**src/rtl/free_list_pkg.sv**
```systemverilog
// free_list_pkg: shared defaults, slot index type and popcount helper for the free-list allocator
package free_list_pkg;
    localparam int DEPTH_DEF = 8;
    localparam int IDX_DEF   = $clog2(DEPTH_DEF);
    typedef logic [IDX_DEF-1:0] idx_t;
    function automatic int popcount(input logic [63:0] v);
        int n;
        n = 0;
        for (int i = 0; i < 64; i++) n += int'(v[i]);
        return n;
    endfunction
endpackage

```
**src/rtl/pri_enc.sv**
```systemverilog
// pri_enc: priority encoder returning the highest-numbered active request bit
module pri_enc #(
    parameter int IN  = 8,
    parameter int OUT = $clog2(IN),
    parameter bit ACT = 1'b1
) (
    input  logic [IN-1:0]  req_i,
    output logic [OUT-1:0] idx_o,
    output logic           valid_o
);
    logic [IN-1:0] req;
    assign req = ACT ? req_i : ~req_i;
    // Scan upward so the last (highest) active bit wins; index stays 0 when nothing is active.
    always_comb begin
        idx_o   = '0;
        valid_o = 1'b0;
        for (int i = 0; i < IN; i++) begin
            if (req[i]) begin
                idx_o   = OUT'(i);
                valid_o = 1'b1;
            end
        end
    end
endmodule

```
**src/rtl/free_list_alloc.sv**
```systemverilog
// free_list_alloc: slot allocator with free bitmap, highest-free grant and occupancy count (FREE_LIST_BYPASS_EN enables release-to-grant bypass when full)
module free_list_alloc
    import free_list_pkg::*;
#(
    parameter int DEPTH = DEPTH_DEF,
    parameter int IDX   = $clog2(DEPTH),
    parameter int CNT   = $clog2(DEPTH + 1)
) (
    input  logic           clk,
    input  logic           reset,
    input  logic           flush,
    input  logic           alloc_req,
    output logic           alloc_ready,
    output logic [IDX-1:0] alloc_idx,
    input  logic           free_valid,
    input  logic [IDX-1:0] free_idx,
    output logic [CNT-1:0] used_cnt,
    output logic           full,
    output logic           empty,
    output logic           err
);
    logic [DEPTH-1:0] free_q, free_d;
    logic [CNT-1:0]   cnt_q, cnt_d;
    logic             err_q, err_d;
    logic [IDX-1:0]   enc_idx;
    logic             enc_valid;
    logic             in_rng, legal_rel, grant;

    pri_enc #(.IN(DEPTH), .OUT(IDX), .ACT(1'b1)) u_enc (
        .req_i   (free_q),
        .idx_o   (enc_idx),
        .valid_o (enc_valid)
    );

    assign in_rng    = int'(free_idx) < DEPTH;
    assign legal_rel = free_valid && in_rng && !free_q[free_idx];

`ifdef FREE_LIST_BYPASS_EN
    // Encoder is invalid only when every slot is busy; then a legal release can be granted straight through.
    logic byp;
    assign byp         = !enc_valid && legal_rel;
    assign alloc_ready = enc_valid || byp;
    assign alloc_idx   = byp ? free_idx : enc_idx;
`else
    assign alloc_ready = enc_valid;
    assign alloc_idx   = enc_idx;
`endif

    assign grant    = alloc_req && alloc_ready;
    assign used_cnt = cnt_q;
    assign full     = cnt_q == CNT'(DEPTH);
    assign empty    = cnt_q == '0;
    assign err      = err_q;

    // Release sets before grant clears, so a bypassed slot ends up busy; flush overrides map and count but not err.
    always_comb begin
        free_d = free_q;
        if (legal_rel) free_d[free_idx] = 1'b1;
        if (grant) free_d[alloc_idx] = 1'b0;
        cnt_d = cnt_q + CNT'(grant) - CNT'(legal_rel);
        err_d = free_valid && !legal_rel;
        if (flush) begin
            free_d = '1;
            cnt_d  = '0;
        end
    end

    // State registers with synchronous reset to all-free.
    always_ff @(posedge clk) begin
        if (reset) begin
            free_q <= '1;
            cnt_q  <= '0;
            err_q  <= 1'b0;
        end else begin
            free_q <= free_d;
            cnt_q  <= cnt_d;
            err_q  <= err_d;
        end
    end

    // Occupancy count must always mirror the number of busy bits in the map.
    a_cnt_matches_map: assert property (@(posedge clk) disable iff (reset)
        int'(cnt_q) == DEPTH - popcount(64'(free_q)));
endmodule

```
**config.mk**
```make
export PLATFORM = asap7
export DESIGN_NAME = free_list_alloc
export DESIGN_NICKNAME = d
export VERILOG_FILES = /design/src/rtl/free_list_pkg.sv /design/src/rtl/pri_enc.sv /design/src/rtl/free_list_alloc.sv
export SDC_FILE = /design/constraint.sdc
export NUM_CORES = 1
export LEC_CHECK = 0
export BUFFER_PORTS_ARGS = -buffer_cell BUFx2_ASAP7_75t_R
export CAP_MARGIN = 40
export CORE_ASPECT_RATIO = 0.8
export CORE_MARGIN = 1.2
export CORE_UTILIZATION = 49
export CORNER = BC
export CTS_CLUSTER_DIAMETER = 15
export CTS_CLUSTER_SIZE = 40
export DETAILED_ROUTE_END_ITERATION = 12
export PLACE_DENSITY_LB_ADDON = 0.15
export SLEW_MARGIN = 30
export SYNTH_ARGS = -nofsm -noshare
export SYNTH_HDL_FRONTEND = slang
export SYNTH_SLANG_ARGS = --single-unit
```
**constraint.sdc**
```tcl
# times in ps, capacitances in fF
create_clock -name clk -period 248 [get_ports clk]
set_input_delay 12.4 -clock clk [delete_from_list [all_inputs] [get_ports clk]]
set_output_delay 12.4 -clock clk [all_outputs]
set_load 1 [all_outputs]
```
Yosys cells after proc, flatten, opt, wreduce, memory -nomap -nowiden

Index checks and enable logic that the tools add are counted.

Bitwise gates (word level): 3
Multiplexer cells: 23
Reductions and logical operators: 9
$lt $le $gt $ge: 4
Eq/ne operators: 1
Add/sub/neg operators: 2

Operator list:

| kind                                                 | count |
|---|---|
| 2-to-1 mux 8 bit                                     | 2 |
| 2-to-1 mux 1 bit                                     | 12 |
| 2-to-1 mux 3 bit                                     | 4 |
| AND 8 bit                                            | 1 |
| < comparator 3 x 4 -> 1 bit (second input constant)  | 2 |
| inverter 8 bit                                       | 1 |
| bitwise OR 8 bit                                     | 1 |
| demux 1 bit (select 3 bit)                           | 2 |
| >= comparator 3 x 1 -> 1 bit (second input constant) | 2 |
| logical AND 1 bit                                    | 5 |
| adder 4 x 1 -> 4 bit                                 | 1 |
| == test 4 bit (second input constant)                | 1 |
| logical NOT 4 bit                                    | 1 |
| 2-to-1 mux 2 bit                                     | 2 |
| subtractor 4 x 1 -> 4 bit                            | 1 |
| binary-select mux 1 bit (select 3 bit)               | 1 |
| logical NOT 1 bit                                    | 2 |
| OR reduction 2 bit                                   | 1 |

Word-level logic and storage cells: 45
Input bits: 8
Flip-flop bits (word level): 13

Longest topological paths before layout

Gate-level depths: netlist of run 1.

Depth after elaboration: 14
Depth in mapped cells: 11
Gate-level depth less buffers: 10

Cells and area by module

Synthesis of run 1 repeated with hierarchy kept, for this count alone.

Cell total of the unflattened synthesis: 124
Area, all modules: 14.565 µm²

By module, submodules not included:

| module          | cells an instance | area each (µm²) | instances |
|---|---|---|---|
| free_list_alloc | 114               | 13.647          | 1 |
| pri_enc         | 10                | 0.919           | 1 |

Worst setup path before layout of run 1

No wires, ideal clock.

Kind: register to register
Start: register free_q[6]
End: register cnt_q[2] (netlist: used_cnt[2])
Cell stages (with the launch flop): 10
Path slack: -4.2 ps
Arrival time: 237.2 ps
Period minus slack after synthesis: 252.2 ps
Setup time: 15.1 ps
Cell sequence: DFFHQNx1 AND4x1 AO21x2 AND3x4 NOR2x1 OR2x2 FAx1 XNOR2x2 XNOR2x2 AND2x2

Longest elaborated chain between the ends: 5

RTL lines:

| element                                                                    | line                                         | text |
|---|---|---|
| start: declaration                                                         | free_list_alloc.sv:22                        | `logic [DEPTH-1:0] free_q, free_d;` |
| start signal: assignment                                                   | free_list_alloc.sv:75                        | `free_q <= free_d;` |
| 2-to-1 mux 1 bit or binary-select mux 1 bit (select 3 bit) (tied branches) | pri_enc.sv:18, free_list_alloc.sv:36         |  |
| 2-to-1 mux 1 bit (on tied branches)                                        | pri_enc.sv:18, free_list_alloc.sv:36         |  |
| logical AND 1 bit or logical NOT 1 bit (tied branches)                     | free_list_alloc.sv:49, free_list_alloc.sv:36 |  |
| adder 4 x 1 -> 4 bit or logical AND 1 bit (tied branches)                  | free_list_alloc.sv:60, free_list_alloc.sv:36 |  |
| subtractor 4 x 1 -> 4 bit (*)                                              | free_list_alloc.sv:60                        | `cnt_d = cnt_q + CNT'(grant) - CNT'(legal_rel);` |
| end signal: assignment                                                     | free_list_alloc.sv:76                        | `cnt_q <= cnt_d;` |
| end: declaration                                                           | free_list_alloc.sv:23                        | `logic [CNT-1:0] cnt_q, cnt_d;` |

Every way passes the cells marked *; elsewhere a longest branch is shown, timed or not. The select of a mux whose other input is x is not followed.
A chain may end at the register's enable or synchronous reset.

Final worst setup path of run 1

Start: register free_q[2]
End: register cnt_q[2] (netlist: used_cnt[2])

Longest elaborated chain between the ends: 9

RTL lines:

| element                        | line                  | text |
|---|---|---|
| 2-to-1 mux 1 bit (6 in series) | pri_enc.sv:18         | `if (req[i]) begin` |
| logical AND 1 bit              | free_list_alloc.sv:49 | `assign grant = alloc_req && alloc_ready;` |
| adder 4 x 1 -> 4 bit           | free_list_alloc.sv:60 |  |
| subtractor 4 x 1 -> 4 bit (*)  | free_list_alloc.sv:60 |  |

Marks and branches as above.

==> results of run 1 <==
==> layout by cell type (no fill, tap or decap), drive strengths merged, types with 6 or more instances in the layout <==
cell type   n
BUF        31
INV        20
DFFHQN     13
AO21        9
NAND2       7
AND2        7
AND3        7
NOR2        7
AO221       6
==> cell usage after synthesis <==
master / number / area [um^2]
AND5x1: 1 / 0.1166
OR3x1: 1 / 0.08748
AO221x1: 6 / 0.8748
AO21x2: 2 / 0.2041
FAx1: 1 / 0.2041
NOR2x1: 7 / 0.6124
OAI21x1: 4 / 0.4666
BUFx6f: 1 / 0.1458
NOR3x1: 1 / 0.1604
AND2x2: 7 / 0.6124
XNOR2x2: 2 / 0.3208
AOI221x1: 1 / 0.2041
AND4x1: 3 / 0.3062
OA21x2: 4 / 0.4082
INVx1: 20 / 0.8748
AO21x1: 7 / 0.6124
AND3x4: 1 / 0.2041
OR4x1: 3 / 0.3062
AND5x2: 1 / 0.2916
OA211x2: 3 / 0.3499
AOI21x1: 2 / 0.2333
OR5x1: 1 / 0.1166
OR2x2: 4 / 0.3499
NAND2x1: 7 / 0.6124
DFFHQNx1: 13 / 3.791
AND3x1: 6 / 0.5249
==> stage by stage <==
stage / cells / setup TNS (ps)
floorplan: 109 / -1.392
global placement: 167 / 0
detailed placement: 167 / 0
CTS: 171 / 0
global route: 171 / 0
finish: 171 / 0
==> logic make-up (layout without fill, tap and decap cells) <==
logic type      Yosys count  count (layout)
fa+ha+maj                 1               1
compound gates           29              29
buf+inv                  21              51
flops                    13              13
simple gates             43              43
xor+xnor                  2               2
==> critical path, delay by kind of cell, from the launching register on <==
family | cells | cell delay (ps)
fa+ha+maj | 1 | 17
xor+xnor | 2 | 48
flops | 1 | 53
compound gates | 1 | 22
simple gates | 5 | 95
==> where the power goes <==
part | internal, W | switching [W] | total [W]
Clock | 0.0000214 | 0.0000255 | 0.0000469
Sequential | 0.0000814 | 0.00000228 | 0.0000837
Combinational | 0.0000216 | 0.0000213 | 0.0000429
==> flip-flops by register name (all words and copies together) (netlist names) <==
name	cells
err	1
used_cnt	4
free_q	8
==> worst max-delay path by stage <==
| stage | to | slack, ps | depth (start not counted) |
|---|---|---|---|
| 2_1_floorplan | used_cnt[2]$_SDFF_PP0_ | -1 | 9 |
| 3_3_place_gp | used_cnt[2]$_SDFF_PP0_ | 6 | 9 |
| 3_5_place_dp | used_cnt[2]$_SDFF_PP0_ | 3 | 9 |
| 4_1_cts | used_cnt[2]$_SDFF_PP0_ | 8 | 9 |
| 5_1_grt | used_cnt[2]$_SDFF_PP0_ | 0.3 | 9 |
| 6_report | used_cnt[2]$_SDFF_PP0_ | 8 | 9 |
==> per-layer routing <==
layer	track usage (%)	vias up	wire, um	part of all wire [%]
M1	-	439	-	-
M3	11.05	71	118	45
M7	0	-	0	0
M5	1.400	0	11	4.2
M2	12.59	535	104	40
M4	3.056	19	26	10
M6	0	0	0	0
==> area by class of cell <==
type	count	share of cell area, %
Multi-Input combinational cell	75	50.81
Sequential cell	13	23.34
Timing Repair Buffer	27	12.93
Tap cell	32	5.745
Inverter	20	5.386
Clock buffer	4	1.795
==> results.yml, run 1 <==
worst_setup_path:
  critPathCaptureType: "register"
  r2r_start: "free_q[2]$_SDFF_PP1_"
  required_ps: 273
  critPathArrivalTime_ps: 265
  r2r_end: "used_cnt[2]$_SDFF_PP0_"
  cp_slowest_cell: "DFFHQNx1"
  ff2ff_setup_slack_ps: 8
  crit_path_start: "free_q[2]$_SDFF_PP1_"
  cpPeakStageDelay_ps: 53
  path_class: "reg -> reg"
  cp_cell_sequence: "AND4x1, AO21x2, AND3x4, NOR2x2, OR2x2, FAx1, XNOR2x2, XNOR2x2, AND2x2"
  ff2ff_path_depth: 9
  path_common_cell: "XNOR2x2"
  crit_fanout: 6
  cp-start-kind: "register"
clock_network:
  clkTransAtPathRegs_ps: 17
  cts.path.max_buffers: 2
  postCtsHoldBufs: 0
  insertion_delay_ps: 30
  cts_resized: 0
  h-tree-depth: 1
  cts_tree: "built"
  cts_root_buf: "BUFx2"
  cts_sinks: 13
  cts_setup_buffers: 0
  cts_made_buffers: 3
job:
  drv_cap: 0
timing:
  slew_headroom_pct: 85.44
  rsz0062_at_grt: "false"
  hold_violations: 0
  fin_crit_ps: 240.3
  fin_hold_ws_ps: 5.929
  setup_ws_ps: 7.657
  fin_skew_ps: 1.576
  fmax_ghz: 4.161
  finalSetupViolCount: 0
  finalCritPeriodShare_pct: 96.91
  worst_pin_slew_ps: 46.58
  maxSlewViolCount: 0
cells_and_area:
  n_fill_cell: 136
  ff_latch_area_um2: 3.791
  fin_area_um2: 16.24
  multiInputGateArea_um2: 8.252
  post-route-util_pct: 66.31
  layout.nets: 149
  n_antenna_cell: 0
  area_delta_synth_final_pct: 25.03
  drive_gt1_share_pct: 41.01
min_path:
  hold_depth: 2
  hp-class: "in -> reg"
  hp-start: "free_valid"
  hold_path_end: "err$_SDFF_PP0_"
placed_design:
  dp_hpwl_um: 209.2
  pre_cts_ws_ps: 2.795
  port_buffers: 18
  place.gp.congestion: 0.4672
  placed_cell_area_um2: 15.95
floorplan:
  coreArea_um2: 24.49
  dieArea_um2: 57.13
  start_util_pct: 53.04
  die_h_um: 7.005
  rows: 16
  ios: 19
  fp.dieW_um: 8.156
global_route:
  grt_max_degree: 10
  grt_usage_pct: 5.774
  grt-ovfl-total: 0
  first_global_vias: 994
  grt_pass1_wl_um: 427
yosys:
  synthCells: 109
  synth_cell_type_count: 26
  synth_warnings: 1
  synth-xor-area-share_pct: 2.469
  synth-simple-area-share_pct: 33.11
  syn_area_per_cell_um2: 0.1192
  synth_seq_cells: 13
  synthAdderAreaFrac_pct: 1.571
  netlist_area_um2: 12.99
  yosysSeqAreaShare_pct: 29.18
  syn_nets: 118
  synth_comb_area_leader: "simple AND/OR/NAND/NOR gates"
  synth_compound_area_share_pct: 25.81
run_status:
  status: "finished clean"
pwr:
  p_leak_nw: 10.20
  irDropWorstVdd_mv: 6.560
  power.total_w: 0.0001735
  powerDensity_mw_per_mm2: 10680
routing:
  avgRoutedWirePerCell_um: 1.520
  vias: 1064
  ant_nets: 0
  drc: 0
  drtIter0Drc: 25
  avgViaCountPerCell: 6.222
  drt-total-wl_um: 260
  first_pass_iters: 5
No activity file was read; power rests on OpenSTA's default activity.
==> run 2: changes to the inputs <==
--- a/config.mk
+++ b/config.mk
@@ -7,13 +7,17 @@
 export LEC_CHECK = 0
 export BUFFER_PORTS_ARGS = -buffer_cell BUFx2_ASAP7_75t_R
 export CAP_MARGIN = 40
+export CELL_PAD_IN_SITES_DETAIL_PLACEMENT = 0
+export CELL_PAD_IN_SITES_GLOBAL_PLACEMENT = 1
 export CORE_ASPECT_RATIO = 0.8
 export CORE_MARGIN = 1.2
-export CORE_UTILIZATION = 49
+export CORE_UTILIZATION = 38
 export CORNER = BC
 export CTS_CLUSTER_DIAMETER = 15
 export CTS_CLUSTER_SIZE = 40
 export DETAILED_ROUTE_END_ITERATION = 12
+export GPL_ROUTABILITY_DRIVEN = 0
+export MAX_ROUTING_LAYER = M5
 export PLACE_DENSITY_LB_ADDON = 0.15
 export SLEW_MARGIN = 30
 export SYNTH_ARGS = -nofsm -noshare
==> results.yml, run 2 (synthesis gave the netlist of run 1 again) <==
run_status:
  status: "finished clean"
floorplan:
  die_h_um: 7.630
  fp.dieW_um: 8.937
  dieArea_um2: 68.19
  coreArea_um2: 31.49
  start_util_pct: 41.25
  rows: 18
  ios: 19
pwr:
  irDropWorstVdd_mv: 2.824
  power.total_w: 0.0001745
  p_switching_w: 0.00005012
  p_int_w: 0.0001244
  power.share.switching_pct: 28.71
  powerDensity_mw_per_mm2: 10610
  clock_power_share_pct: 27.5
  p_leak_nw: 10.31
  pwr-share-seq_pct: 47.9
  comb_power_share_pct: 24.6
cells_and_area:
  drive_gt1_share_pct: 41.43
  post-route-util_pct: 52.22
  n_antenna_cell: 0
  area_delta_synth_final_pct: 26.60
  largest_register_ffs: 8
  regMostFlops: "free_q"
  layout.nets: 150
  mostFrequentLayoutCell: "BUFx2"
  fin_area_um2: 16.45
  layout_common_cells: "BUFx2, INVx1, DFFHQNx1, BUFx3"
routing:
  avgRoutedWirePerCell_um: 1.528
  avgViaCountPerCell: 6.205
  first_pass_iters: 4
  vias: 1092
  wl_m4_um: 22
  route.m3.wl_um: 119
  wl_m2_um: 119
  drtIter0Drc: 10
  drt-total-wl_um: 269
  drc: 0
  ant_nets: 0
worst_setup_path:
  cp-start-kind: "register"
  cpPeakStageDelay_ps: 45
  r2r_start: "free_q[1]$_SDFF_PP1_"
  cp_num_buf_inv: 0
  ff2ff_setup_slack_ps: 13
  cp_cell_sequence: "NAND2x1, OA211x2, AOI221x1, AND3x4, NOR2x2, OR2x2, FAx1, XNOR2x2, XNOR2x2, AND2x2"
  critPathCaptureType: "register"
  path_class: "reg -> reg"
  path_common_cell: "XNOR2x2"
  critPathArrivalTime_ps: 260
  ff2ff_path_depth: 10
  crit_fanout: 3
  crit_path_start: "free_q[1]$_SDFF_PP1_"
  cp_slowest_cell: "DFFHQNx1"
  r2r_end: "used_cnt[2]$_SDFF_PP0_"
  required_ps: 273
  crit_end: "used_cnt[2]$_SDFF_PP0_"
  path_delay_family: "simple AND/OR/NAND/NOR gates"
  crit_cells: 10
global_route:
  first_global_vias: 992
  grt-ovfl-total: 0
  grt_pass1_wl_um: 452
  grt_usage_pct: 6.892
  grt_max_degree: 10
clock_network:
  cts.path.max_buffers: 2
  insertion_delay_ps: 31
  cts_tree: "built"
  cts_sinks: 13
  clkTransAtPathRegs_ps: 18
  cts_resized: 0
  cts_setup_buffers: 0
  cts_root_buf: "BUFx2"
  h-tree-depth: 1
  postCtsHoldBufs: 0
  cts_made_buffers: 3
timing:
  finalCritPeriodShare_pct: 94.76
  worst_pin_slew_ps: 47.76
  rsz0062_at_grt: "false"
  fin_setup_tns_ps: 0
  slew_headroom_pct: 85.07
  maxSlewViolCount: 0
  hold_violations: 0
  fin_crit_ps: 235.0
  fmax_ghz: 4.255
  finalSetupViolCount: 0
  setup_ws_ps: 12.99
  fin_skew_ps: 1.678
job:
  drv_cap: 0
placed_design:
  port_buffers: 18
  pre_cts_ws_ps: 9.158
  dp_hpwl_um: 220.1
  placed_cell_area_um2: 16.15
min_path:
  hp-class: "in -> reg"
==> run 2: power groups by stage <==
stage / sequential (W) / combinational [W] / clock (W)
final: 0.0000836 / 0.0000429 / 0.0000480
after detailed placement: 0.0000867 / 0.0000430 / 0
after CTS: 0.0000836 / 0.0000431 / 0.0000489
after global routing: 0.0000837 / 0.0000453 / 0.0000523
after global placement: 0.0000866 / 0.0000428 / 0
after floorplan: 0.0000864 / 0.0000305 / 0
==> run 2: area by class of cell <==
class | instances | area [um^2]
fill | 179 | 15.05
inverter | 20 | 0.8748
sequential | 13 | 3.791
clock buffer | 4 | 0.2916
tap | 36 | 1.050
multi-input combinational | 75 | 8.252
timing repair buffer | 28 | 2.187
==> run 2: how the worst min path moves through the flow <==
stage	start	to	slack, ps	depth (start not counted)
6_report	free_valid	err$_SDFF_PP0_	5	2
5_1_grt	free_valid	err$_SDFF_PP0_	4	2
4_1_cts	free_valid	err$_SDFF_PP0_	5	2
3_5_place_dp	free_valid	err$_SDFF_PP0_	40	2
3_3_place_gp	free_valid	err$_SDFF_PP0_	40	2
2_1_floorplan	free_valid	err$_SDFF_PP0_	25	1
==> run 2: stage by stage <==
stage / instances / hold slack [ps]
after global placement: 172 / 40.32
after detailed placement: 172 / 40.20
after CTS: 176 / 5.247
final: 176 / 5.267
after global routing: 176 / 4.367
after floorplan: 109 / 24.65
==> run 2: metal layers <==
layer	part of all wire, %	track usage [%]
M4	8.2	2.190
M3	44	9.631
M7	0	-
M5	3.0	1.260
M2	44	12.72
M6	0	-
==> run 3: changes to the inputs <==
--- a/config.mk
+++ b/config.mk
@@ -5,13 +5,14 @@
 export SDC_FILE = /design/constraint.sdc
 export NUM_CORES = 1
 export LEC_CHECK = 0
+export ABC_AREA = 1
 export BUFFER_PORTS_ARGS = -buffer_cell BUFx2_ASAP7_75t_R
 export CAP_MARGIN = 40
 export CELL_PAD_IN_SITES_DETAIL_PLACEMENT = 0
 export CELL_PAD_IN_SITES_GLOBAL_PLACEMENT = 1
 export CORE_ASPECT_RATIO = 0.8
 export CORE_MARGIN = 1.2
-export CORE_UTILIZATION = 38
+export CORE_UTILIZATION = 39
 export CORNER = BC
 export CTS_CLUSTER_DIAMETER = 15
 export CTS_CLUSTER_SIZE = 40
==> results.yml, run 3 <==
worst_setup_path:
  cp_cell_sequence: "AND2x2, AND2x2, NAND2x1, NAND2x2, NAND2x2, INVx4, OAI21x1, FAx1, AND2x2"
  critPathCaptureType: "register"
  path_class: "reg -> reg"
  cp_slowest_cell: "DFFHQNx1"
  required_ps: 274
  cpPeakStageDelay_ps: 50
  crit_fanout: 6
  critPathArrivalTime_ps: 250
  path_common_cell: "AND2x2"
  cp-start-kind: "register"
floorplan:
  start_util_pct: 42.24
  coreArea_um2: 38.49
  die_h_um: 8.174
  fp.dieW_um: 9.618
  dieArea_um2: 78.62
  ios: 19
  rows: 20
clock_network:
  cts_tree: "built"
  cts_made_buffers: 3
  h-tree-depth: 1
  cts.path.max_buffers: 2
  cts_sinks: 13
  clkTransAtPathRegs_ps: 19
  insertion_delay_ps: 32
  cts_resized: 0
  cts_setup_buffers: 0
  cts_root_buf: "BUFx2"
timing:
  maxSlewViolCount: 0
  fmax_ghz: 4.469
  finalSetupViolCount: 0
  fin_setup_tns_ps: 0
  fin_crit_ps: 223.8
  rsz0062_at_grt: "false"
  fin_skew_ps: 2.482
  worst_pin_slew_ps: 65.40
  slew_headroom_pct: 79.56
  finalCritPeriodShare_pct: 90.24
  fin_hold_ws_ps: 8.647
  hold_violations: 0
pwr:
  irDropWorstVdd_mv: 2.405
  p_int_w: 0.0001457
  pwr-share-seq_pct: 40.2
  powerDensity_mw_per_mm2: 10890
  p_leak_nw: 12.32
  power.share.switching_pct: 30.21
  p_switching_w: 0.00006309
  comb_power_share_pct: 25.5
  clock_power_share_pct: 34.3
yosys:
  yosysSeqAreaShare_pct: 23.32
  synthTopCellsByArea: "DFFHQNx1, OAI21x1, NAND2x1, NOR2x1, INVx1"
  synth_ff_type: "DFFHQNx1"
  synth_seq_cells: 13
  synth_compound_area_share_pct: 20.36
  synth_cell_type_count: 26
  synth_comb_area_leader: "simple AND/OR/NAND/NOR gates"
  synthCells: 143
  syn_area_per_cell_um2: 0.1137
  synth_warnings: 1
  yosysTopAreaCellShare_pct: 23.32
  synthAdderAreaFrac_pct: 1.256
  async_reset_ff_share_pct: 0
  synthTopCellsByCount: "INVx1, NAND2x1, NOR2x1, DFFHQNx1, OAI21x1"
  syn_nets: 152
  yosys.area.top_type: "DFFHQNx1"
  synth.most_common_cell: "INVx1"
  synth-simple-area-share_pct: 41.88
  netlist_area_um2: 16.26
  synth-xor-area-share_pct: 1.973
cells_and_area:
  mostFrequentLayoutCell: "INVx1"
  layout_common_cells: "INVx1, BUFx2, NAND2x1, NOR2x1, DFFHQNx1"
  largest_register_ffs: 8
  layout.nets: 177
  drive_gt1_share_pct: 34.73
  n_antenna_cell: 0
  regMostFlops: "free_q"
  ff_latch_area_um2: 3.791
  multiInputGateArea_um2: 10.64
  n_fill_cell: 224
  area_delta_synth_final_pct: 17.94
routing:
  drtIter0Drc: 23
  vias: 1183
  avgViaCountPerCell: 5.715
  drc: 0
  first_pass_iters: 2
  avgRoutedWirePerCell_um: 1.478
  ant_nets: 0
  drt-total-wl_um: 306
global_route:
  first_global_vias: 1152
  grt_usage_pct: 6.774
  grt-ovfl-total: 0
  grt_pass1_wl_um: 522
  grt_max_degree: 11
placed_design:
  dp_hpwl_um: 263.6
  port_buffers: 18
min_path:
  hp-class: "in -> reg"
job:
  drv_cap: 0
run_status:
  status: "finished clean"
-- run 3: power by group through the flow --
stage          registers, W  clock network [W]  logic [W]
2_1_floorplan     0.0000867                  0  0.0000426
3_3_place_gp      0.0000871                  0  0.0000527
3_5_place_dp      0.0000870                  0  0.0000528
4_1_cts           0.0000839          0.0000717  0.0000537
5_1_grt           0.0000840          0.0000750  0.0000563
6_report          0.0000839          0.0000716  0.0000533
-- run 3: kinds of logic (layout without fill, tap and decap cells) --
family                     Yosys count  after routing
AOI/OAI and AO/OA                   30             30
xor gates and xnor gates             2              2
adders and majority gates            1              1
buffers and inverters               31             55
DFF                                 13             13
and+or+nand+nor                     66             66
-- run 3: area by class of cell --
cell class / instances / area share [%]
clock buffers: 4 / 2.357
inverters: 29 / 7.757
multi-input cells: 99 / 55.51
flip-flops and latches: 13 / 19.77
well taps: 40 / 6.084
repair buffers: 22 / 8.517
-- run 3: critical path: cells and delay by family, from the launching register on --
family                     cells  cell delay [ps]
and+or+nand+nor                6              109
DFF                            1               50
adders and majority gates      1               36
AOI/OAI and AO/OA              1               14
buffers and inverters          1                8
-- run 3: metrics by stage --
stage	cells	total power (W)	util [%]	setup slack (ps)	area (um^2)
after floorplan	143	0.0001293	-	21.86	16.26
after global placement	201	0.0001397	48.26	18.24	18.57
after detailed placement	201	0.0001399	48.26	14.61	18.57
after CTS	207	0.0002093	49.81	24.15	19.17
after global routing	207	0.0002153	49.81	13.56	19.17
final	207	0.0002088	49.81	24.22	19.17
-- run 3: timing repair --
item	4_1_cts	5_1_grt
setup endpoints to repair	0	0
hold buffers	2	0
hold endpoints to repair	1	0
-- run 3: final timing paths --
path	to	slack (ps)	depth (start not counted)	from
min reg2reg	free_q[3]$_SDFF_PP1_	54	3	free_q[3]$_SDFF_PP1_
max	used_cnt[1]$_SDFF_PP0_	24	9	free_q[4]$_SDFF_PP1_
min	err$_SDFF_PP0_	9	4	reset
max reg2reg	used_cnt[1]$_SDFF_PP0_	24	9	free_q[4]$_SDFF_PP1_
-- run 3: per-layer routing --
metal	routed length, um	vias up	global-route usage, %
M1	-	498	-
M2	148	628	13.19
M3	126	41	8.450
M4	14	16	2.073
M5	17	0	1.895
M6	0	0	-
M7	0	-	-
